Note: the PDK is modified. The flow below ran on IHP SG13G2 with a modified .lib file, in which the cells' delays, pin capacitances and power were randomly rescaled. The results are therefore not those of the original IHP SG13G2. The other PDK files (.lef, .gds, wire RC) are unchanged.

### config.mk
export PLATFORM = ihp-sg13g2
export DESIGN_NAME = dsp_simd_pack_flat
export DESIGN_NICKNAME = d
export VERILOG_FILES = /design/src/rtl/dsp_simd_pack_pkg.sv /design/src/rtl/dsp_simd_pack_if.sv /design/src/rtl/dsp_simd_pack.sv /design/src/flat_wrapper.sv
export SDC_FILE = /design/constraint.sdc
export NUM_CORES = 1
export LEC_CHECK = 0
export BUFFER_PORTS_ARGS = -buffer_cell sg13g2_buf_1
export CORE_MARGIN = 20
export CORE_UTILIZATION = 54
export DETAILED_ROUTE_END_ITERATION = 6
export LIB_FILES = /design/modified/sg13g2_stdcell_typ_1p20V_25C.lib
export PLACE_DENSITY_LB_ADDON = 0.05
export SLEW_MARGIN = 20
export SYNTH_ARGS = -nofsm -noshare
export SYNTH_HDL_FRONTEND = slang
export SYNTH_SLANG_ARGS = --single-unit
### constraint.sdc
create_clock -name clk_i -period 1.1 [get_ports clk_i]
set_clock_uncertainty 0.05 [all_clocks]
set_input_delay 0.055 -clock clk_i [delete_from_list [all_inputs] [get_ports clk_i]]
set_output_delay 0.055 -clock clk_i [all_outputs]
set_load 0.005 [all_outputs]
### src/rtl/dsp_simd_pack_pkg.sv
// Shared definitions for the four-lane SIMD operand packer.
// Optional partial-vector close is enabled by DSP_SIMD_PACK_LAST_EN.
package dsp_simd_pkg;

    localparam int LANES      = 4;
    localparam int LANE_WIDTH = 12;

    typedef enum logic [0:0] {
        FILL = 1'b0,
        HOLD = 1'b1
    } state_e;

    typedef logic [LANES-1:0] mask_t;

endpackage

### src/rtl/dsp_simd_pack_if.sv
// Scalar-pair input stream and four-lane vector output of the packer.
// in_last exists only when DSP_SIMD_PACK_LAST_EN is defined.
interface dsp_simd_pack_if #(
    parameter int WIDTH = 12
);
    logic                in_valid;
    logic                in_ready;
    logic [WIDTH-1:0]    in_a;
    logic [WIDTH-1:0]    in_b;
`ifdef DSP_SIMD_PACK_LAST_EN
    logic                in_last;
`endif
    logic                out_valid;
    logic                out_ready;
    logic [WIDTH-1:0]    a0, a1, a2, a3;
    logic [WIDTH-1:0]    b0, b1, b2, b3;
    dsp_simd_pkg::mask_t out_mask;

    modport master (
        output in_valid, in_a, in_b,
`ifdef DSP_SIMD_PACK_LAST_EN
        output in_last,
`endif
        output out_ready,
        input  in_ready, out_valid, a0, a1, a2, a3, b0, b1, b2, b3, out_mask
    );

    modport slave (
        input  in_valid, in_a, in_b,
`ifdef DSP_SIMD_PACK_LAST_EN
        input  in_last,
`endif
        input  out_ready,
        output in_ready, out_valid, a0, a1, a2, a3, b0, b1, b2, b3, out_mask
    );

endinterface

### src/rtl/dsp_simd_pack.sv
// Gathers four scalar (a, b) pairs into one SIMD vector with a lane mask.
// DSP_SIMD_PACK_LAST_EN adds in_last to close partial vectors early.
module dsp_simd_pack
    import dsp_simd_pkg::*;
#(
    parameter int WIDTH = 12
) (
    input  logic           clk_i,
    input  logic           rst_n_i,
    dsp_simd_pack_if.slave bus
);

    if (WIDTH < 1 || WIDTH > LANE_WIDTH) begin : g_width_chk
        $error("dsp_simd_pack: WIDTH=%0d outside legal range 1..%0d", WIDTH, LANE_WIDTH);
    end

    state_e           state_q, state_d;
    logic [1:0]       cnt_q, cnt_d;
    mask_t            mask_q, mask_d;
    logic [WIDTH-1:0] lane_a_q [LANES];
    logic [WIDTH-1:0] lane_a_d [LANES];
    logic [WIDTH-1:0] lane_b_q [LANES];
    logic [WIDTH-1:0] lane_b_d [LANES];

    logic last;
    logic in_ready;
    logic in_fire;
    logic out_fire;

`ifdef DSP_SIMD_PACK_LAST_EN
    assign last = bus.in_last;
`else
    assign last = 1'b0;
`endif

    // Ready is held low while reset is asserted so nothing is accepted then.
    assign in_ready = rst_n_i & ((state_q == FILL) | bus.out_ready);
    assign in_fire  = bus.in_valid & in_ready;
    assign out_fire = (state_q == HOLD) & bus.out_ready;

    always_comb begin
        state_d  = state_q;
        cnt_d    = cnt_q;
        mask_d   = mask_q;
        lane_a_d = lane_a_q;
        lane_b_d = lane_b_q;
        case (state_q)
            FILL: begin
                if (in_fire) begin
                    lane_a_d[cnt_q] = bus.in_a;
                    lane_b_d[cnt_q] = bus.in_b;
                    mask_d[cnt_q]   = 1'b1;
                    if (cnt_q == 2'd3 || last) begin
                        state_d = HOLD;
                        cnt_d   = 2'd0;
                    end else begin
                        cnt_d = cnt_q + 2'd1;
                    end
                end
            end
            HOLD: begin
                if (out_fire) begin
                    for (int i = 0; i < LANES; i++) begin
                        lane_a_d[i] = '0;
                        lane_b_d[i] = '0;
                    end
                    mask_d  = '0;
                    state_d = FILL;
                    cnt_d   = 2'd0;
                    // A pair accepted alongside the outgoing vector starts the next one.
                    if (in_fire) begin
                        lane_a_d[0] = bus.in_a;
                        lane_b_d[0] = bus.in_b;
                        mask_d      = 4'b0001;
                        if (last) begin
                            state_d = HOLD;
                        end else begin
                            cnt_d = 2'd1;
                        end
                    end
                end
            end
            default: begin
                state_d = FILL;
                cnt_d   = 2'd0;
            end
        endcase
    end

    always_ff @(posedge clk_i or negedge rst_n_i) begin
        if (!rst_n_i) begin
            state_q <= FILL;
            cnt_q   <= 2'd0;
            mask_q  <= '0;
            for (int i = 0; i < LANES; i++) begin
                lane_a_q[i] <= '0;
                lane_b_q[i] <= '0;
            end
        end else begin
            state_q  <= state_d;
            cnt_q    <= cnt_d;
            mask_q   <= mask_d;
            lane_a_q <= lane_a_d;
            lane_b_q <= lane_b_d;
        end
    end

    assign bus.in_ready  = in_ready;
    assign bus.out_valid = (state_q == HOLD);
    assign bus.out_mask  = mask_q;
    assign bus.a0        = lane_a_q[0];
    assign bus.a1        = lane_a_q[1];
    assign bus.a2        = lane_a_q[2];
    assign bus.a3        = lane_a_q[3];
    assign bus.b0        = lane_b_q[0];
    assign bus.b1        = lane_b_q[1];
    assign bus.b2        = lane_b_q[2];
    assign bus.b3        = lane_b_q[3];

endmodule

### src/flat_wrapper.sv
// flat-port wrapper written by rule: the top's interface ports become plain ports
module dsp_simd_pack_flat import dsp_simd_pkg::*;
#(
    parameter int WIDTH = 12
)
  (clk_i, rst_n_i, bus_in_valid, bus_in_a, bus_in_b, bus_out_ready, bus_in_ready, bus_out_valid, bus_a0, bus_a1, bus_a2, bus_a3, bus_b0, bus_b1, bus_b2, bus_b3, bus_out_mask);
  dsp_simd_pack_if #(.WIDTH(WIDTH)) bus_i ();
  input  logic clk_i;
  input  logic rst_n_i;
  input wire logic [$bits(bus_i.in_valid)-1:0] bus_in_valid;
  input wire logic [$bits(bus_i.in_a)-1:0] bus_in_a;
  input wire logic [$bits(bus_i.in_b)-1:0] bus_in_b;
  input wire logic [$bits(bus_i.out_ready)-1:0] bus_out_ready;
  output wire logic [$bits(bus_i.in_ready)-1:0] bus_in_ready;
  output wire logic [$bits(bus_i.out_valid)-1:0] bus_out_valid;
  output wire logic [$bits(bus_i.a0)-1:0] bus_a0;
  output wire logic [$bits(bus_i.a1)-1:0] bus_a1;
  output wire logic [$bits(bus_i.a2)-1:0] bus_a2;
  output wire logic [$bits(bus_i.a3)-1:0] bus_a3;
  output wire logic [$bits(bus_i.b0)-1:0] bus_b0;
  output wire logic [$bits(bus_i.b1)-1:0] bus_b1;
  output wire logic [$bits(bus_i.b2)-1:0] bus_b2;
  output wire logic [$bits(bus_i.b3)-1:0] bus_b3;
  output wire logic [$bits(bus_i.out_mask)-1:0] bus_out_mask;
  assign bus_i.in_valid = bus_in_valid;
  assign bus_i.in_a = bus_in_a;
  assign bus_i.in_b = bus_in_b;
  assign bus_i.out_ready = bus_out_ready;
  assign bus_in_ready = bus_i.in_ready;
  assign bus_out_valid = bus_i.out_valid;
  assign bus_a0 = bus_i.a0;
  assign bus_a1 = bus_i.a1;
  assign bus_a2 = bus_i.a2;
  assign bus_a3 = bus_i.a3;
  assign bus_b0 = bus_i.b0;
  assign bus_b1 = bus_i.b1;
  assign bus_b2 = bus_i.b2;
  assign bus_b3 = bus_i.b3;
  assign bus_out_mask = bus_i.out_mask;
  dsp_simd_pack #(.WIDTH(WIDTH)) u_core (.clk_i(clk_i), .rst_n_i(rst_n_i), .bus(bus_i));
endmodule
### ihp-sg13g2_excerpts/config.mk
# Excerpt of ihp-sg13g2/config.mk
# The design's config.mk overrides what is set with ?=.
export DONT_USE_CELLS += \
sg13g2_lgcp_1 \
sg13g2_sighold \
sg13g2_slgcp_1 \
sg13g2_dfrbp_2
export IO_PLACER_V ?= Metal2
export IO_PLACER_H ?= Metal3
export MIN_ROUTING_LAYER    ?= Metal2
export MAX_ROUTING_LAYER    ?= Metal5
### ihp-sg13g2_excerpts/tech.lef
# Excerpt of ihp-sg13g2/lef/sg13g2_tech.lef
LAYER Metal1
  TYPE ROUTING ;
  DIRECTION HORIZONTAL ;
  PITCH 0.42 ;
  WIDTH 0.16 ;
END Metal1
LAYER Metal2
  TYPE ROUTING ;
  DIRECTION VERTICAL ;
  PITCH 0.48 ;
  WIDTH 0.20 ;
END Metal2
LAYER Metal3
  TYPE ROUTING ;
  DIRECTION HORIZONTAL ;
  PITCH 0.42 ;
  WIDTH 0.20 ;
END Metal3
LAYER Metal4
  TYPE ROUTING ;
  DIRECTION VERTICAL ;
  PITCH 0.48 ;
  WIDTH 0.20 ;
END Metal4
LAYER Metal5
  TYPE ROUTING ;
  DIRECTION HORIZONTAL ;
  PITCH 0.42 ;
  WIDTH 0.20 ;
END Metal5
# Excerpt of ihp-sg13g2/lef/sg13g2_stdcell.lef
SITE CoreSite
  CLASS CORE ;
  SIZE 0.48 BY 3.78 ;
END CoreSite
### ihp-sg13g2_excerpts/setRC.tcl
# Excerpt of ihp-sg13g2/setRC.tcl
# Resistance in kohm and capacitance in pF, per um of wire. Final timing uses extracted values instead.
set_layer_rc -layer Metal2 -resistance 2.53519E-03 -capacitance 1.69121E-04
set_layer_rc -layer Metal3 -resistance 1.54329E-03 -capacitance 1.82832E-04
set_layer_rc -layer Metal4 -resistance 6.31424E-04 -capacitance 1.66454E-04
set_layer_rc -layer Metal5 -resistance 6.84051E-04 -capacitance 8.57431E-05
set_wire_rc -signal -resistance 2.07259E-03 -capacitance 1.73072E-04
set_wire_rc -clock -resistance 2.48603E-03 -capacitance 1.44812E-04
### ihp-sg13g2_excerpts/modified/cells.lib
/* Modified .lib (not the original IHP SG13G2 values) */
/* An excerpt, not the whole library; the values are the modified ones that the flow read. It holds,
   for a selection of cell families, the type with the most total area after synthesis of the first
   run. It also covers part of the worst setup path after layout of the first run. Some of that
   path's arcs have their delay table, with only the index points near the path's slews and loads.
   Where several tables fit an arc's edges, the slowest sets its delay; tables that set no delay on
   this path are left out. Further tables are examples, with their first few index points only.
   Everything else is left out. */
/* /design/modified/sg13g2_stdcell_typ_1p20V_25C.lib (modified) */
library (sg13g2_stdcell_typ_1p20V_25C) {
  delay_model : table_lookup;
  capacitive_load_unit (1,pf);
  leakage_power_unit : "1pW";
  time_unit : "1ns";
  voltage_unit : "1V";
  nom_voltage : 1.2;
  power_lut_template (POWER_7x7ds1) {
    variable_1 : input_transition_time;
    variable_2 : total_output_net_capacitance;
  }
  lu_table_template (TIMING_DELAY_7x7ds1) {
    variable_1 : input_net_transition;
    variable_2 : total_output_net_capacitance;
  }
  power_lut_template (passive_POWER_7x1ds1) {
    variable_1 : input_transition_time;
  }
  cell (sg13g2_a21o_1) {
    area : 12.7008;
    cell_leakage_power : 191.538;
    pin (X) {
      direction : "output";
      function : "((A1*A2)+B1)";
      max_capacitance : 0.3;
      timing () {
        related_pin : "A1";
        timing_sense : positive_unate;
        timing_type : combinational;
        cell_rise (TIMING_DELAY_7x7ds1) {
          index_1 ("0.0186, 0.0966, 0.174");
          index_2 ("0.001, 0.0234, 0.039");
          values ( \
            "0.0428074, 0.0802738, 0.103601", \
            "0.0618208, 0.0993533, 0.122669", \
            "0.0752955, 0.113423, 0.136757" \
          );
        }
      }
    }
    pin (A1) {
      direction : "input";
      capacitance : 0.00307087;
    }
    pin (A2) {
      direction : "input";
      capacitance : 0.00317229;
    }
    pin (B1) {
      direction : "input";
      capacitance : 0.00297374;
    }
  }
  cell (sg13g2_and3_1) {
    area : 12.7008;
    cell_leakage_power : 203.86;
    pin (X) {
      direction : "output";
      function : "(A*B*C)";
      max_capacitance : 0.3;
      timing () {
        related_pin : "A";
        timing_sense : positive_unate;
        timing_type : combinational;
        cell_rise (TIMING_DELAY_7x7ds1) {
          index_1 ("0.0186, 0.0966, 0.174");
          index_2 ("0.001, 0.0234");
          values ( \
            "0.0746173, 0.137372", \
            "0.101011, 0.164189", \
            "0.120225, 0.184677" \
          );
        }
      }
    }
    pin (A) {
      direction : "input";
      capacitance : 0.00367679;
    }
    pin (B) {
      direction : "input";
      capacitance : 0.00364589;
    }
    pin (C) {
      direction : "input";
      capacitance : 0.0036576;
    }
  }
  cell (sg13g2_buf_2) {
    area : 9.072;
    pin (X) {
      direction : "output";
      function : "A";
      max_capacitance : 0.6;
      timing () {
        related_pin : "A";
        timing_sense : positive_unate;
        timing_type : combinational;
        cell_rise (TIMING_DELAY_7x7ds1) {
          index_1 ("0.0966, 0.174, 0.3294, 0.6408");
          index_2 ("0.0468, 0.078, 0.1296");
          values ( \
            "0.146603, 0.185512, 0.249503", \
            "0.169482, 0.20845, 0.272521", \
            "0.204448, 0.242781, 0.30648", \
            "0.256097, 0.294028, 0.357088" \
          );
        }
      }
    }
    pin (A) {
      direction : "input";
      capacitance : 0.00290738;
    }
  }
  cell (sg13g2_buf_8) {
    area : 23.5872;
    cell_leakage_power : 879.716;
    pin (X) {
      direction : "output";
      function : "A";
      max_capacitance : 2.4;
    }
    pin (A) {
      direction : "input";
      capacitance : 0.00950802;
    }
  }
  cell (sg13g2_dfrbpq_1) {
    area : 48.9888;
    cell_leakage_power : 1010.82;
    pin (Q) {
      direction : "output";
      function : "IQ";
      max_capacitance : 0.3;
      timing () {
        related_pin : "CLK";
        timing_sense : non_unate;
        timing_type : rising_edge;
        cell_rise (TIMING_DELAY_7x7ds1) {
          index_1 ("0.0186, 0.0966, 0.174");
          index_2 ("0.0234, 0.039");
          values ( \
            "0.144011, 0.172167", \
            "0.168806, 0.197037", \
            "0.185413, 0.213636" \
          );
        }
      }
    }
    pin (CLK) {
      direction : "input";
      capacitance : 0.00324053;
      internal_power () {
        rise_power (passive_POWER_7x1ds1) {
          index_1 ("0.0186, 0.0966, 0.174");
          values ( \
            "0.013919, 0.0134322, 0.0134655" \
          );
        }
      }
    }
    pin (D) {
      direction : "input";
      capacitance : 0.00166096;
    }
    pin (RESET_B) {
      direction : "input";
      capacitance : 0.00595139;
    }
    ff (IQ,IQN) {
      clear : "RESET_B'";
      clocked_on : "CLK";
      next_state : "D";
    }
  }
  cell (sg13g2_inv_1) {
    area : 5.4432;
    cell_leakage_power : 66.1534;
    pin (Y) {
      direction : "output";
      function : "!(A)";
      max_capacitance : 0.3;
      timing () {
        related_pin : "A";
        timing_sense : negative_unate;
        timing_type : combinational;
        cell_rise (TIMING_DELAY_7x7ds1) {
          index_1 ("0.0186, 0.0966");
          index_2 ("0.001, 0.0234");
          values ( \
            "0.0183026, 0.0755582", \
            "0.0354517, 0.113367" \
          );
        }
      }
      internal_power () {
        related_pin : "A";
        rise_power (POWER_7x7ds1) {
          index_1 ("0.0186, 0.0966, 0.174");
          index_2 ("0.001, 0.0234, 0.039");
          values ( \
            "0.00173094, 0.00222588, 0.00221908", \
            "0.00173043, 0.00195037, 0.00203776", \
            "0.0019396, 0.00188687, 0.00193966" \
          );
        }
      }
    }
    pin (A) {
      direction : "input";
      capacitance : 0.00375636;
    }
  }
  cell (sg13g2_mux2_1) {
    area : 18.144;
    cell_leakage_power : 416.313;
    pin (X) {
      direction : "output";
      function : "(!S*A0)+(S*A1)";
      max_capacitance : 0.3;
      timing () {
        related_pin : "A0";
        timing_sense : positive_unate;
        timing_type : combinational;
        cell_rise (TIMING_DELAY_7x7ds1) {
          index_1 ("0.0186, 0.0966");
          index_2 ("0.001, 0.0234");
          values ( \
            "0.0489904, 0.092782", \
            "0.0710123, 0.11501" \
          );
        }
      }
    }
    pin (A0) {
      direction : "input";
      capacitance : 0.00375374;
    }
    pin (A1) {
      direction : "input";
      capacitance : 0.00389422;
    }
    pin (S) {
      direction : "input";
      capacitance : 0.00681792;
    }
  }
  cell (sg13g2_nand4_1) {
    area : 10.8864;
    cell_leakage_power : 134.611;
    pin (Y) {
      direction : "output";
      function : "!(A*B*C*D)";
      max_capacitance : 0.3;
      timing () {
        related_pin : "D";
        timing_sense : negative_unate;
        timing_type : combinational;
        cell_fall (TIMING_DELAY_7x7ds1) {
          index_1 ("0.0186, 0.0966, 0.174");
          index_2 ("0.001, 0.0234");
          values ( \
            "0.0812972, 0.255672", \
            "0.106618, 0.284185", \
            "0.12397, 0.307167" \
          );
        }
      }
    }
    pin (A) {
      direction : "input";
      capacitance : 0.00344524;
    }
    pin (B) {
      direction : "input";
      capacitance : 0.00361241;
    }
    pin (C) {
      direction : "input";
      capacitance : 0.00363488;
    }
    pin (D) {
      direction : "input";
      capacitance : 0.00359921;
    }
  }
  cell (sg13g2_nor2b_1) {
    area : 9.072;
    pin (Y) {
      direction : "output";
      function : "!(A+!B_N)";
      max_capacitance : 0.3;
      timing () {
        related_pin : "B_N";
        timing_sense : positive_unate;
        timing_type : combinational;
        cell_rise (TIMING_DELAY_7x7ds1) {
          index_1 ("0.0186, 0.0966");
          index_2 ("0.0234, 0.039");
          values ( \
            "0.162559, 0.234395", \
            "0.189588, 0.261645" \
          );
        }
      }
    }
    pin (A) {
      direction : "input";
      capacitance : 0.00412211;
    }
    pin (B_N) {
      direction : "input";
      capacitance : 0.00319496;
    }
  }
  cell (sg13g2_nor4_1) {
    area : 10.8864;
    cell_leakage_power : 168.597;
    pin (Y) {
      direction : "output";
      function : "!(A+B+C+D)";
      max_capacitance : 0.3;
    }
    pin (A) {
      direction : "input";
      capacitance : 0.00421132;
    }
    pin (B) {
      direction : "input";
      capacitance : 0.00423423;
    }
    pin (C) {
      direction : "input";
      capacitance : 0.00419099;
    }
    pin (D) {
      direction : "input";
      capacitance : 0.00399395;
    }
  }
  cell (sg13g2_o21ai_1) {
    area : 9.072;
    cell_leakage_power : 146.902;
    pin (Y) {
      direction : "output";
      function : "!((A1+A2)*B1)";
      max_capacitance : 0.3;
      timing () {
        related_pin : "B1";
        timing_sense : negative_unate;
        timing_type : combinational;
        when : "(!A1 * A2)";
        cell_rise (TIMING_DELAY_7x7ds1) {
          index_1 ("0.174, 0.3294");
          index_2 ("0.001, 0.0234");
          values ( \
            "0.0418832, 0.122912", \
            "0.0537723, 0.161856" \
          );
        }
      }
      internal_power () {
        related_pin : "B1";
        rise_power (POWER_7x7ds1) {
          index_1 ("0.0186, 0.0966");
          index_2 ("0.001, 0.0234, 0.039");
          values ( \
            "0.00333145, 0.00434171, 0.00432671", \
            "0.00302975, 0.00387741, 0.00395407" \
          );
        }
      }
    }
    pin (A1) {
      direction : "input";
      capacitance : 0.00468645;
    }
    pin (A2) {
      direction : "input";
      capacitance : 0.00464343;
    }
    pin (B1) {
      direction : "input";
      capacitance : 0.00446139;
    }
  }
  cell (sg13g2_or2_1) {
    area : 9.072;
    cell_leakage_power : 218.3;
    pin (X) {
      direction : "output";
      function : "(A+B)";
      max_capacitance : 0.3;
      timing () {
        related_pin : "A";
        timing_sense : positive_unate;
        timing_type : combinational;
        cell_rise (TIMING_DELAY_7x7ds1) {
          index_1 ("0.0186, 0.0966, 0.174");
          index_2 ("0.001, 0.0234, 0.039");
          values ( \
            "0.0496027, 0.10766, 0.145881", \
            "0.0823068, 0.140825, 0.179092", \
            "0.103397, 0.16268, 0.200912" \
          );
        }
      }
    }
    pin (A) {
      direction : "input";
      capacitance : 0.00380188;
    }
    pin (B) {
      direction : "input";
      capacitance : 0.00353756;
    }
  }
  cell (sg13g2_xnor2_1) {
    area : 14.5152;
    cell_leakage_power : 233.72;
    pin (Y) {
      direction : "output";
      function : "!(A^B)";
      max_capacitance : 0.3;
      timing () {
        related_pin : "A";
        timing_sense : non_unate;
        timing_type : combinational;
        cell_rise (TIMING_DELAY_7x7ds1) {
          index_1 ("0.0186, 0.0966, 0.174");
          index_2 ("0.001, 0.0234");
          values ( \
            "0.0489565, 0.167773", \
            "0.073744, 0.196725", \
            "0.0891425, 0.22173" \
          );
        }
      }
    }
    pin (A) {
      direction : "input";
      capacitance : 0.0059591;
    }
    pin (B) {
      direction : "input";
      capacitance : 0.00539361;
    }
  }
}
(results with the modified .lib)
[Word level (Yosys, flattened, before mapping)]
Index checks and enable logic that the tools add are counted.
Word-level totals
  output and inout bits: 102
  register bits after elaboration: 103
  input bits: 28
Operators by class
  multiplexer cells: 27
  add/subtract/negate cells: 1
  $lt $le $gt $ge: 4
  equality and inequality tests: 3
  reduce and logical (&&, ||, !) cells: 3
  bitwise logic cells: 7
Operator list (count)
  2-to-1 mux 48 bit: 4
  case mux 48 bit (2 select lines): 2
  bitwise mux 48 bit: 2
  2-to-1 mux 12 bit: 3
  demux 12 bit (select 2 bit): 1
  2-to-1 mux 4 bit: 2
  case mux 4 bit (2 select lines): 1
  2-to-1 mux 1 bit: 6
  2-to-1 mux 2 bit: 3
  OR 4 bit: 1
  case mux 2 bit (2 select lines): 1
  bitwise AND 1 bit: 3
  >= comparator 3 bit, second input constant: 1
  less-than comparator 2 x 3 -> 1 bit, second input constant: 1
  less-than comparator 3 x 1 -> 1 bit, second input constant: 1
  inverter 2 -> 3 bit: 1
  adder 2 x 1 -> 2 bit, second input constant: 1
  demux 1 bit (select 2 bit): 1
  == test 2 bit, second input constant: 1
  >= comparator 2 x 1 -> 1 bit, second input constant: 1
  logical AND 1 bit: 2
  != test 2 x 1 -> 1 bit, second input constant: 1
  != test 2 bit, second input constant: 1
  case mux 1 bit (2 select lines): 1
  3 further kinds: 3

[Longest topological paths before layout]
Gate-level depths: netlist of the first run.
  word-level depth: 8
  depth in mapped cells: 7

[Least setup slack after synthesis of the first run]
Ideal clock, no wire load.
  path type: register to register
  from: register u_core.state_q, in the netlist u_core.bus.out_valid
  to: register u_core.lane_a_q, in the netlist u_core.bus.a0[10]
  library setup time: 0.079 ns
  path slack: 0.344 ns
  stages on the path, launching flop included: 7
  arrival: 0.627 ns
  data required time: 0.971 ns
  cells stage by stage: dfrbpq_1 -> buf_4 -> and2_1 -> buf_4 -> buf_2 -> o21ai_1 -> o21ai_1
On the way
  longest elaborated chain between the ends: 7
  elaborated cells between the ends (all ways): 11
  classes of those cells: eq/ne: 2; mux: 3; bitwise: 5; reduce/logical: 1
RTL lines
  from (decl): line dsp_simd_pack.sv:17  | state_e state_q, state_d;
  from (signal assigned): line dsp_simd_pack.sv:100  | state_q <= state_d;
  inverter 1 bit: line dsp_simd_pack.sv:37, dsp_simd_pack.sv:47
  OR 1 bit: line dsp_simd_pack.sv:37  | assign in_ready = rst_n_i & ((state_q == FILL) | bus.out_ready);
  bitwise AND 1 bit: line dsp_simd_pack.sv:37
  bitwise AND 1 bit: line dsp_simd_pack.sv:38  | assign in_fire = bus.in_valid & in_ready;
  2-to-1 mux 12 bit: line dsp_simd_pack.sv:71  | if (in_fire) begin
  2-to-1 mux 48 bit: line dsp_simd_pack.sv:62  | if (out_fire) begin
  case mux 48 bit (2 select lines): line dsp_simd_pack.sv:47  | case (state_q)
  to (signal assigned): line dsp_simd_pack.sv:103  | lane_a_q <= lane_a_d;
  to (decl): line dsp_simd_pack.sv:20  | logic [WIDTH-1:0] lane_a_q [LANES];
Several ways; a longest one is shown, not always the timed one. The select of a mux whose other input is x is not followed.
A chain may end at the register's enable or synchronous reset.

[Worst setup path after layout of the first run]
  from: register u_core.cnt_q[1]
  to: register u_core.lane_a_q, in the netlist u_core.bus.a2[5]
On the way
  longest elaborated chain between the ends: 8
  elaborated cells between the ends (all ways): 9
  classes of those cells: order compare: 2; mux: 5; bitwise: 1; reduce/logical: 1
RTL lines
  from (decl): line dsp_simd_pack.sv:18  | logic [1:0] cnt_q, cnt_d;
  from (signal assigned): line dsp_simd_pack.sv:101  | cnt_q <= cnt_d;
  inverter 2 -> 3 bit (not written as such) *: line dsp_simd_pack.sv:50  | lane_a_d[cnt_q] = bus.in_a;
  >= comparator 3 bit (not written as such) / less-than comparator 3 x 1 -> 1 bit (equally long branches): line dsp_simd_pack.sv:50
  logical AND 1 bit (not written as such): line dsp_simd_pack.sv:50
  2-to-1 mux 12 bit (not written as such): line dsp_simd_pack.sv:50
  demux 12 bit (select 2 bit) *: line dsp_simd_pack.sv:50
  bitwise mux 48 bit *: line dsp_simd_pack.sv:50
  2-to-1 mux 48 bit *: line dsp_simd_pack.sv:49  | if (in_fire) begin
  case mux 48 bit (2 select lines) *: line dsp_simd_pack.sv:47
Every way passes the cells marked *; elsewhere a longest branch is shown, timed or not. The select of a mux whose other input is x is not followed.

[Use of the excerpt's cells after synthesis of the first run]
Instances and area
  dfrbpq_1: count 103, area 5045.8 um^2
  o21ai_1: count 95, area 861.8 um^2
  inv_1: count 89, area 484.4 um^2
  nand4_1: count 40, area 435.5 um^2
  and3_1: count 24, area 304.8 um^2
  a21o_1: count 20, area 254.0 um^2
  mux2_1: count 12, area 217.7 um^2
  nor4_1: count 20, area 217.7 um^2
  buf_8: count 9, area 212.3 um^2
  buf_2: count 11, area 99.8 um^2
  nor2b_1: count 2, area 18.1 um^2
  or2_1: count 2, area 18.1 um^2
  xnor2_1: count 1, area 14.5 um^2
  types not in the excerpt (14): count 64, area 620.5 um^2
  all cells: count 492, area 8805.2 um^2

[Worst setup path after layout of the first run, arc by arc]
With extracted wires. A load is pins plus wire; the timer also models wire resistance, so a delay can differ from the table's value at that load.
Start of the path
  path type: register to register
  clock arrival at the launching flip-flop: 0.3140 ns
Arcs
  dfrbpq_1: pins CLK to Q, edges rise to rise, wire delay to the input 0.0000 ns, input transition 0.0359 ns, fanout 7, output load 0.0342 pF, arc delay 0.1688 ns
  nor2b_1: pins B_N to Y, edges rise to rise, wire delay to the input 0.0004 ns, input transition 0.0937 ns, fanout 6, output load 0.0347 pF, arc delay 0.2404 ns
  buf_2: pins A to X, edges rise to rise, wire delay to the input 0.0008 ns, input transition 0.2370 ns, fanout 8, output load 0.0510 pF, arc delay 0.1882 ns
  nand4_1: pins D to Y, edges rise to fall, wire delay to the input 0.0014 ns, input transition 0.0997 ns, fanout 1, output load 0.0129 pF, arc delay 0.2014 ns
  o21ai_1: pins B1 to Y, edges fall to rise, wire delay to the input 0.0003 ns, input transition 0.1811 ns, fanout 1, output load 0.0032 pF, arc delay 0.0505 ns
At the end point
  arrival: 1.1661 ns
  data required time: 1.2765 ns
  path slack: 0.1103 ns

(results with the modified .lib)
==> flow_metrics.env, run 1 <==
export IMPL_setup_worst_path_class="reg -> reg"
export IMPL_synth_area_sq_um=8810
export IMPL_multi_input_area_sq_um=2720
export IMPL_die_x_um=168
export IMPL_drv_fanout=1
export IMPL_hold_viol=0
export IMPL_p_per_area_nw_per_um2=1600
export IMPL_start_kind="flop"
export IMPL_tightest_slew_ns=0.239
export IMPL_via_count=4273
export IMPL_port_buffer_count=129
export IMPL_clkSinkCount=103
export IMPL_nFillCells=799
export IMPL_htree_levels=4
export IMPL_diodes=0
export IMPL_wl_per_cell_um=26.9
export IMPL_path_cells="nor2b_1 -> buf_2 -> nand4_1 -> o21ai_1"
export IMPL_cp_max_fo=8
export IMPL_clk_pin_slew_worst_paths_ns=0.04
export IMPL_ys_seq_area_frac=0.573
export IMPL_post_cts_resized=0
export IMPL_post_route_min_period_ns=0.990
export IMPL_final_common_cell="buf_1"
export IMPL_end_kind="flop"
export IMPL_dr_wl_metal3_mm=8.49
export IMPL_dr_pass1_iters=4
export IMPL_synth_warnings=1
export IMPL_p_leak_nw=728
export IMPL_cap_viol_max_count=0
export IMPL_top_layer_used="Metal4"
export IMPL_ir_worst_vdd_mv=11.9
export IMPL_clock_path_buffers=2
export IMPL_grt_pass1_wl_mm=30.8
export IMPL_violations="max-fanout violations"
export IMPL_dpl_hpwl_mm=15.0
export IMPL_most_common_layout_cells="buf_1, dfrbpq_1, inv_1"
export IMPL_synthMuxAreaShare=0.0247
export IMPL_place_gp_congestion=0.559
export IMPL_cts_setup_buffers=0
export IMPL_grt_pass1_vias=4565
export IMPL_place_inst=661
export IMPL_seq_area_sq_um=5050
export IMPL_syn2layout_area_growth_pct=22.4
export IMPL_slowest_stage="nor2b_1"
export IMPL_fin_crit_sh=0.900
export IMPL_cts_hold_buf=26
export IMPL_drc=0
export IMPL_setup_violations=0
export IMPL_routed_wl_metal4_um=550
export IMPL_vias_per_cell=5.99
export IMPL_synth_comb_area_leader="simple AND/OR/NAND/NOR gates"
export IMPL_ant_nets=0
export IMPL_syn_nets=520
export IMPL_maxSlewViolCount=0
export IMPL_synth_seq_cells=103
export IMPL_synth_xor_area_share=0.00165
export IMPL_fmax_mhz=1010
export IMPL_grt_usage=0.0952
export IMPL_pin_count=130
export IMPL_status="finished, violations left"
export IMPL_synth_compound_area_share=0.133
export IMPL_antenna_found_initial=0
export IMPL_coreArea_sq_um=15900
export IMPL_grt_start_max_net_pins=17
export IMPL_cts_root_buf="buf_4"
export IMPL_drt_wl_total_mm=19.2
export IMPL_numCtsBuffers=17
export IMPL_tns_ns=0
export IMPL_slew_headroom=0.905
export IMPL_rows=33
export IMPL_drt_metal2_wl_mm=10.2
export IMPL_nets=734
export IMPL_syn_instance_count=492
export IMPL_clk_latency_ns=0.31
export IMPL_dieHeight_um=168
export IMPL_syn_area_per_cell_sq_um=17.9
export IMPL_start_util=0.555
export IMPL_crit_arrival_ns=1.17
export IMPL_required_ns=1.28
export IMPL_drive_above_1_share=0.0631
export IMPL_finalNonFillerCells=713
export IMPL_hold_path_class="in -> async"
export IMPL_die_area_sq_um=28100
export IMPL_rsz0062_at_grt="no"
export IMPL_grt_ovfl_total=0
export IMPL_synth_simple_gate_area_share=0.149
export IMPL_drt_iter0_drc=167
export IMPL_yosysUniqueCellTypes=27
export IMPL_tritoncts="done"
export IMPL_cpPeakStageDelay_ns=0.24
export IMPL_nWellTaps=0
## report_power, final
part	internal (W)	switching, W	total (W)
Clock	0.00195	0.00102	0.00297
Combinational	0.00247	0.00198	0.00445
Sequential	0.00920	0.000596	0.00980
Total	0.0136	0.00360	0.0172
## cell usage after synthesis
library cell  instances  share of area
buf_8                 9          0.024
a21o_1               20          0.029
a221oi_1              1         0.0016
a22oi_1               1         0.0012
nor3_2                1         0.0019
nand3b_1              2         0.0029
and2_1               18          0.019
nand2b_1              3         0.0031
nor2b_1               2         0.0021
buf_2                11          0.011
xnor2_1               1         0.0016
or2_1                 2         0.0021
dfrbpq_1            103           0.57
buf_1                16          0.013
nand2_2               1         0.0012
nand2_1               3         0.0025
inv_1                89          0.055
mux2_1               12          0.025
a21oi_1               3         0.0031
nor4_1               20          0.025
and3_2                1         0.0014
and3_1               24          0.035
nand4_1              40          0.049
o21ai_1              95          0.098
nor2_1                3         0.0025
nor2_2                2         0.0025
buf_4                 9          0.015
## state kept, by name (all words and copies together), names as in the netlist
signal / count
u_core.bus.b0: 12
u_core.bus.b1: 12
u_core.bus.a2: 12
u_core.bus.a0: 12
u_core.bus.a3: 12
u_core.bus.a1: 12
u_core.bus.b2: 12
u_core.bus.b3: 12
u_core.bus.out_valid: 1
u_core.cnt_q: 2
u_core.bus.out_mask: 4
## critical path: cells and delay by family (launching register included)
family | cells | cell delay (ns)
AND/OR/NAND/NOR | 2 | 0.44
AO/OA/AOI/OAI | 1 | 0.05
buffers and inverters | 1 | 0.19
flip-flops | 1 | 0.17
## cell families (layout without fill, tap and decap cells)
logic type      count (synthesis)  count (layout)
flops                         103             103
buf+inv                       134             355
compound gates                120             120
mux                            12              12
xor+xnor                        1               1
simple gates                  122             122
## area by class of cell
type	count	share of cell area
Sequential cell	103	0.468
Multi-Input combinational cell	255	0.252
Timing Repair Buffer	240	0.194
Inverter	89	0.0449
Clock buffer	17	0.0364
Clock inverter	9	0.00454
## metrics by stage
stage	power [W]	hold slack (ns)	setup slack, ns	cell area [sq um]	util
finish	0.0172	0.0573	0.110	10800	0.679
CTS	0.0174	0.0334	0.113	10800	0.679
global placement	0.0142	0.128	0.108	9920	0.625
global route	0.0180	0.0435	0.0448	10800	0.679
detailed placement	0.0143	0.131	0.0781	9920	0.625
floorplan	0.0125	0.0681	0.344	8810	-
## path summary, 6_finish.rpt
kind                                   from                endpoint  slack (ns)  depth (start not counted)
setup / recovery            u_core.cnt_q[1]        u_core.bus.a2[5]        0.11                          4
hold / removal                      rst_n_i  u_core.bus.out_mask[0]        0.06                          2
setup reg to reg            u_core.cnt_q[1]        u_core.bus.a2[5]        0.11                          4
hold reg to reg            u_core.bus.b1[9]        u_core.bus.b1[9]        0.14                          1
max in group asynchronous           rst_n_i        u_core.bus.a3[8]        0.40                          4
min in group clk_i                  rst_n_i         u_core.cnt_q[0]        0.06                          4
## metal layers
| layer | global-route usage | up-vias |
|---|---|---|
| Metal1 | - | 2189 |
| Metal2 | 0.247 | 1999 |
| Metal3 | 0.146 | 85 |
| Metal4 | 0 | 0 |
| Metal5 | 0 | - |
Power figures use the tool's default switching activity.
==> run 2: changes to the inputs <==
SETUP_SLACK_MARGIN = 0.15   (was not set)
(results with the modified .lib)
==> flow_metrics.env, run 2 (same netlist as run 1, synthesis figures left out) <==
export IMPL_status="finished, violations left"
export IMPL_violations="max-fanout violations"
export IMPL_reg2reg_slack_ns=0.16
export IMPL_end_kind="flop"
export IMPL_rows=33
export IMPL_syn2layout_area_growth_pct=23.6
export IMPL_drv_fanout=1
export IMPL_antenna_found_initial=0
export IMPL_drt_wl_total_mm=19.4
export IMPL_dr_wl_metal3_mm=8.48
export IMPL_grt_start_max_net_pins=17
export IMPL_cp_max_fo=8
export IMPL_drive_above_1_share=0.0765
export IMPL_numCtsBuffers=17
export IMPL_wl_per_cell_um=27.0
export IMPL_most_common_layout_cells="buf_1, dfrbpq_1, inv_1"
export IMPL_via_count=4307
export IMPL_top_layer_used="Metal4"
export IMPL_place_gp_congestion=0.559
export IMPL_drt_iter0_drc=186
export IMPL_die_x_um=168
export IMPL_clkSinkCount=103
export IMPL_cap_viol_max_count=0
export IMPL_coreArea_sq_um=15900
export IMPL_clk_latency_ns=0.31
export IMPL_vias_per_cell=5.99
export IMPL_setup_violations=0
export IMPL_post_route_min_period_ns=0.950
export IMPL_die_area_sq_um=28100
export IMPL_setup_worst_path_class="in -> reg"
export IMPL_maxSlewViolCount=0
export IMPL_tightest_slew_ns=0.232
export IMPL_place_inst=661
export IMPL_grt_pass1_wl_mm=30.9
export IMPL_dpl_hpwl_mm=15.0
export IMPL_grt_usage=0.0953
export IMPL_p_per_area_nw_per_um2=1590
export IMPL_setup_slack_ns=0.150
export IMPL_clk_pin_slew_worst_paths_ns=0.03
export IMPL_port_buffer_count=129
export IMPL_routed_wl_metal4_um=303
export IMPL_hold_path_class="in -> reg"
export IMPL_tns_ns=0
export IMPL_grt_pass1_vias=4561
export IMPL_htree_levels=4
export IMPL_start_util=0.555
export IMPL_drc=0
export IMPL_rsz0062_at_grt="yes"
export IMPL_pre_cts_slack_ns=0.0781
export IMPL_slew_headroom=0.907
export IMPL_dieHeight_um=168
export IMPL_fin_crit_sh=0.863
export IMPL_grt_ovfl_total=0
export IMPL_pin_count=130
export IMPL_nWellTaps=0
export IMPL_finalNonFillerCells=719
export IMPL_crit_arrival_ns=1.13
export IMPL_p_leak_nw=721
export IMPL_hold_viol=0
export IMPL_dr_pass1_iters=4
export IMPL_clock_path_buffers=2
export IMPL_final_common_cell="buf_1"
export IMPL_nets=740
export IMPL_ir_worst_vdd_mv=12.4
export IMPL_cts_root_buf="buf_4"
export IMPL_start_kind="input pin"
export IMPL_nFillCells=788
export IMPL_ant_nets=0
export IMPL_whs_ns=0.0496
export IMPL_required_ns=1.28
export IMPL_diodes=0
export IMPL_fmax_mhz=1050
export IMPL_tritoncts="done"
export IMPL_drt_metal2_wl_mm=10.6
## run 2: where the power goes
part           internal [W]  switching [W]
logic               0.00256        0.00199
clock network       0.00195        0.00102
registers           0.00921       0.000615
total                0.0137        0.00363
## run 2: cell type report
class | instances | area [sq um] | area share
repair buffers | 246 | 2180 | 0.200
multi-input cells | 255 | 2730 | 0.251
inverters | 89 | 484 | 0.0445
clock buffers | 17 | 392 | 0.0360
clock inverters | 9 | 49.0 | 0.00450
flip-flops and latches | 103 | 5050 | 0.464
## run 2: through the flow
| step | cell area, sq um | utilization | power (W) |
|---|---|---|---|
| detailed placement | 9920 | 0.625 | 0.0143 |
| global placement | 9920 | 0.625 | 0.0142 |
| CTS | 10800 | 0.681 | 0.0174 |
| finish | 10900 | 0.686 | 0.0173 |
| floorplan | 8810 | - | 0.0125 |
| global route | 10900 | 0.686 | 0.0181 |
## run 2: worst paths after layout
check,from,to,cells past startpoint
setup / recovery,bus_in_valid,u_core.bus.a2[5],7
hold / removal,bus_in_valid,u_core.bus.a0[9],5
setup reg to reg,u_core.cnt_q[0],u_core.bus.a1[10],5
hold reg to reg,u_core.bus.b1[9],u_core.bus.b1[9],1
max in group asynchronous,rst_n_i,u_core.bus.a3[8],4
min in group asynchronous,rst_n_i,u_core.bus.out_mask[0],2
## run 2: timing repair
| action | CTS | global route |
|---|---|---|
| setup endpoints to repair | 1 | 54 |
| hold buffers | 26 | 0 |
| setup buffers | 1 | 5 |
| resized for setup | 2 | 9 |
| pin swaps | 0 | 4 |
| hold endpoints to repair | 98 | 0 |
## run 2: worst max-delay path: stages
cell and delay, ns:
buf_1 0.09, dlygate4sd3_1 0.35, and2_1 0.14, buf_2 0.12, buf_2 0.13, nand4_1 0.19
o21ai_1 0.05
## run 2: routing by layer
| layer | GRT usage | vias up |
|---|---|---|
| Metal1 | - | 2202 |
| Metal2 | 0.247 | 2029 |
| Metal5 | 0 | - |
| Metal4 | 0 | 0 |
| Metal3 | 0.146 | 76 |
==> run 3: changes to the inputs <==
BUFFER_PORTS_ARGS = not set   (was -buffer_cell sg13g2_buf_1)
CORE_UTILIZATION = 55   (was 54)
DONT_BUFFER_PORTS = 1   (was not set)
PLACE_DENSITY = 0.74   (was not set)
PLACE_DENSITY_LB_ADDON = not set   (was 0.05)
(results with the modified .lib)
==> flow_metrics.env, run 3 (same netlist as run 1, synthesis figures left out) <==
export IMPL_status="finished, violations left"
export IMPL_violations="negative hold slack, max-fanout violations"
export IMPL_grt_start_max_net_pins=133
export IMPL_slew_headroom=0.925
export IMPL_port_buffer_count=0
export IMPL_nFillCells=725
export IMPL_pwr_share_comb=0.209
export IMPL_setup_violations=0
export IMPL_seqPwrFrac=0.612
export IMPL_dr_wl_metal3_mm=8.36
export IMPL_slowest_stage="dfrbpq_1"
export IMPL_cts_root_buf="buf_4"
export IMPL_cap_viol_max_count=0
export IMPL_dr_pass1_iters=4
export IMPL_whs_ns=-0.232
export IMPL_drt_wl_total_mm=19.0
export IMPL_final_common_cell="dfrbpq_1"
export IMPL_numCtsBuffers=17
export IMPL_grt_pass1_vias=3827
export IMPL_fin_crit_sh=0.827
export IMPL_clkSinkCount=103
export IMPL_pre_cts_slack_ns=0.000247
export IMPL_via_count=3845
export IMPL_hold_viol=104
export IMPL_switching_share=0.208
export IMPL_grt_ovfl_total=0
export IMPL_finalNonFillerCells=596
export IMPL_tns_ns=0
export IMPL_p_per_area_nw_per_um2=1610
export IMPL_p_leak_nw=740
export IMPL_p_switching_w=0.00345
export IMPL_crit_path_end="u_core.bus.a1[3]"
export IMPL_ant_nets=0
export IMPL_intPower_w=0.0131
export IMPL_dpl_hpwl_mm=13.3
export IMPL_start_util=0.577
export IMPL_syn2layout_area_growth_pct=16.7
export IMPL_path_cells="buf_1 -> and3_2 -> nand2_1 -> buf_2 -> mux2_1"
export IMPL_r2r_end="u_core.bus.a1[3]"
export IMPL_ir_worst_vdd_mv=25.5
export IMPL_rsz0062_at_grt="no"
export IMPL_drive_above_1_share=0.101
export IMPL_clock_path_buffers=2
export IMPL_pin_count=130
export IMPL_drt_metal2_wl_mm=10.2
export IMPL_required_ns=1.29
export IMPL_rows=32
export IMPL_stdcell_area_sq_um=10300
export IMPL_clkPwrFrac=0.179
export IMPL_drv_fanout=1
export IMPL_start_kind="flop"
export IMPL_routed_wl_metal4_um=443
export IMPL_maxSlewViolCount=0
export IMPL_place_gp_congestion=0.600
export IMPL_htree_levels=4
export IMPL_setup_slack_ns=0.191
export IMPL_tritoncts="done"
export IMPL_cp_max_fo=8
export IMPL_post_route_min_period_ns=0.909
export IMPL_multi_input_area_sq_um=2730
export IMPL_dpl_cell_area_sq_um=8790
export IMPL_r2r_start="u_core.cnt_q[0]"
export IMPL_dieHeight_um=167
export IMPL_coreArea_sq_um=15300
export IMPL_most_common_layout_cells="dfrbpq_1, inv_1, o21ai_1"
export IMPL_clk_latency_ns=0.31
export IMPL_place_inst=505
export IMPL_grt_usage=0.0908
export IMPL_hold_path_class="in -> async"
export IMPL_ff2ff_path_depth=5
export IMPL_clk_pin_slew_worst_paths_ns=0.03
export IMPL_wl_per_cell_um=31.8
export IMPL_nWellTaps=0
export IMPL_setup_worst_path_class="reg -> reg"
export IMPL_crit_arrival_ns=1.09
export IMPL_tightest_slew_ns=0.187
export IMPL_drc=0
export IMPL_die_x_um=167
export IMPL_cpPeakStageDelay_ns=0.20
export IMPL_die_area_sq_um=27700
export IMPL_antenna_found_initial=0
export IMPL_drt_iter0_drc=201
export IMPL_cp_startpoint="u_core.cnt_q[0]"
export IMPL_cts_hold_buf=53
export IMPL_end_kind="flop"
export IMPL_fmax_mhz=1100
export IMPL_seq_area_sq_um=5050
export IMPL_nets=617
export IMPL_grt_pass1_wl_mm=28.4
export IMPL_diodes=0
export IMPL_vias_per_cell=6.45
export IMPL_reg2reg_slack_ns=0.19
==> run 3: changes by cell type in the layout (fill, tap and decap cells not counted), sizes merged <==
cell,before,now
dlygate4sd2,0,1
dlygate4sd3,26,52
buf,237,87
==> run 3: power by group through the flow <==
| stage | registers (W) | logic, W | clock network, W |
|---|---|---|---|
| finish | 0.0101 | 0.00346 | 0.00296 |
| global route | 0.0103 | 0.00371 | 0.00312 |
| CTS | 0.0102 | 0.00325 | 0.00298 |
| detailed placement | 0.0103 | 0.00298 | 0 |
| global placement | 0.0102 | 0.00286 | 0 |
| floorplan | 0.00977 | 0.00269 | 0 |
==> run 3: repair_timing <==
item / in CTS / in global routing
setup buffers: 3 / 9
endpoints found under the setup margin: 74 / 64
pin swaps: 1 / 2
resized for setup: 4 / 16
endpoints found under the hold margin: 205 / 103
==> run 3: stage by stage <==
step	util	hold slack (ns)	total power, W
2_1_floorplan	-	0.0681	0.0125
3_3_place_gp	0.575	0.0888	0.0131
3_5_place_dp	0.576	0.0903	0.0132
4_1_cts	0.665	-0.213	0.0164
5_1_grt	0.673	-0.230	0.0171
6_report	0.673	-0.232	0.0166
==> run 3: final cells by class <==
cell class                      count  area share
Clock inverter                      9     0.00477
Timing Repair Buffer              123       0.153
Clock buffer                       17      0.0381
Multi-Input combinational cell    255       0.266
Sequential cell                   103       0.491
Inverter                           89      0.0477
==> run 3: routing by layer <==
layer | up-vias | share of wire | track usage
Metal2 | 1809 | 0.54 | 0.232
Metal4 | 2 | 0.023 | 0.000809
Metal3 | 85 | 0.44 | 0.141
Metal5 | - | 0.00042 | 0
Metal1 | 1949 | - | -
==> run 3: worst min path at each step <==
stage,from,to,slack [ns],cells after the start
floorplan,rst_n_i,u_core.bus.a0[0],0.07,0
global placement,bus_out_ready,u_core.cnt_q[0],0.09,2
detailed placement,bus_in_a[2],u_core.bus.a1[2],0.09,1
CTS,rst_n_i,u_core.bus.a3[7],-0.21,0
global route,rst_n_i,u_core.bus.a2[9],-0.23,0
finish,rst_n_i,u_core.bus.a2[9],-0.23,0
==> run 3: critical path, delay by kind of cell (launching register included) <==
| kind | cells | cell delay (ns) |
|---|---|---|
| multiplexers | 1 | 0.10 |
| flip-flops | 1 | 0.20 |
| AND/OR/NAND/NOR | 2 | 0.22 |
| buffers and inverters | 2 | 0.26 |
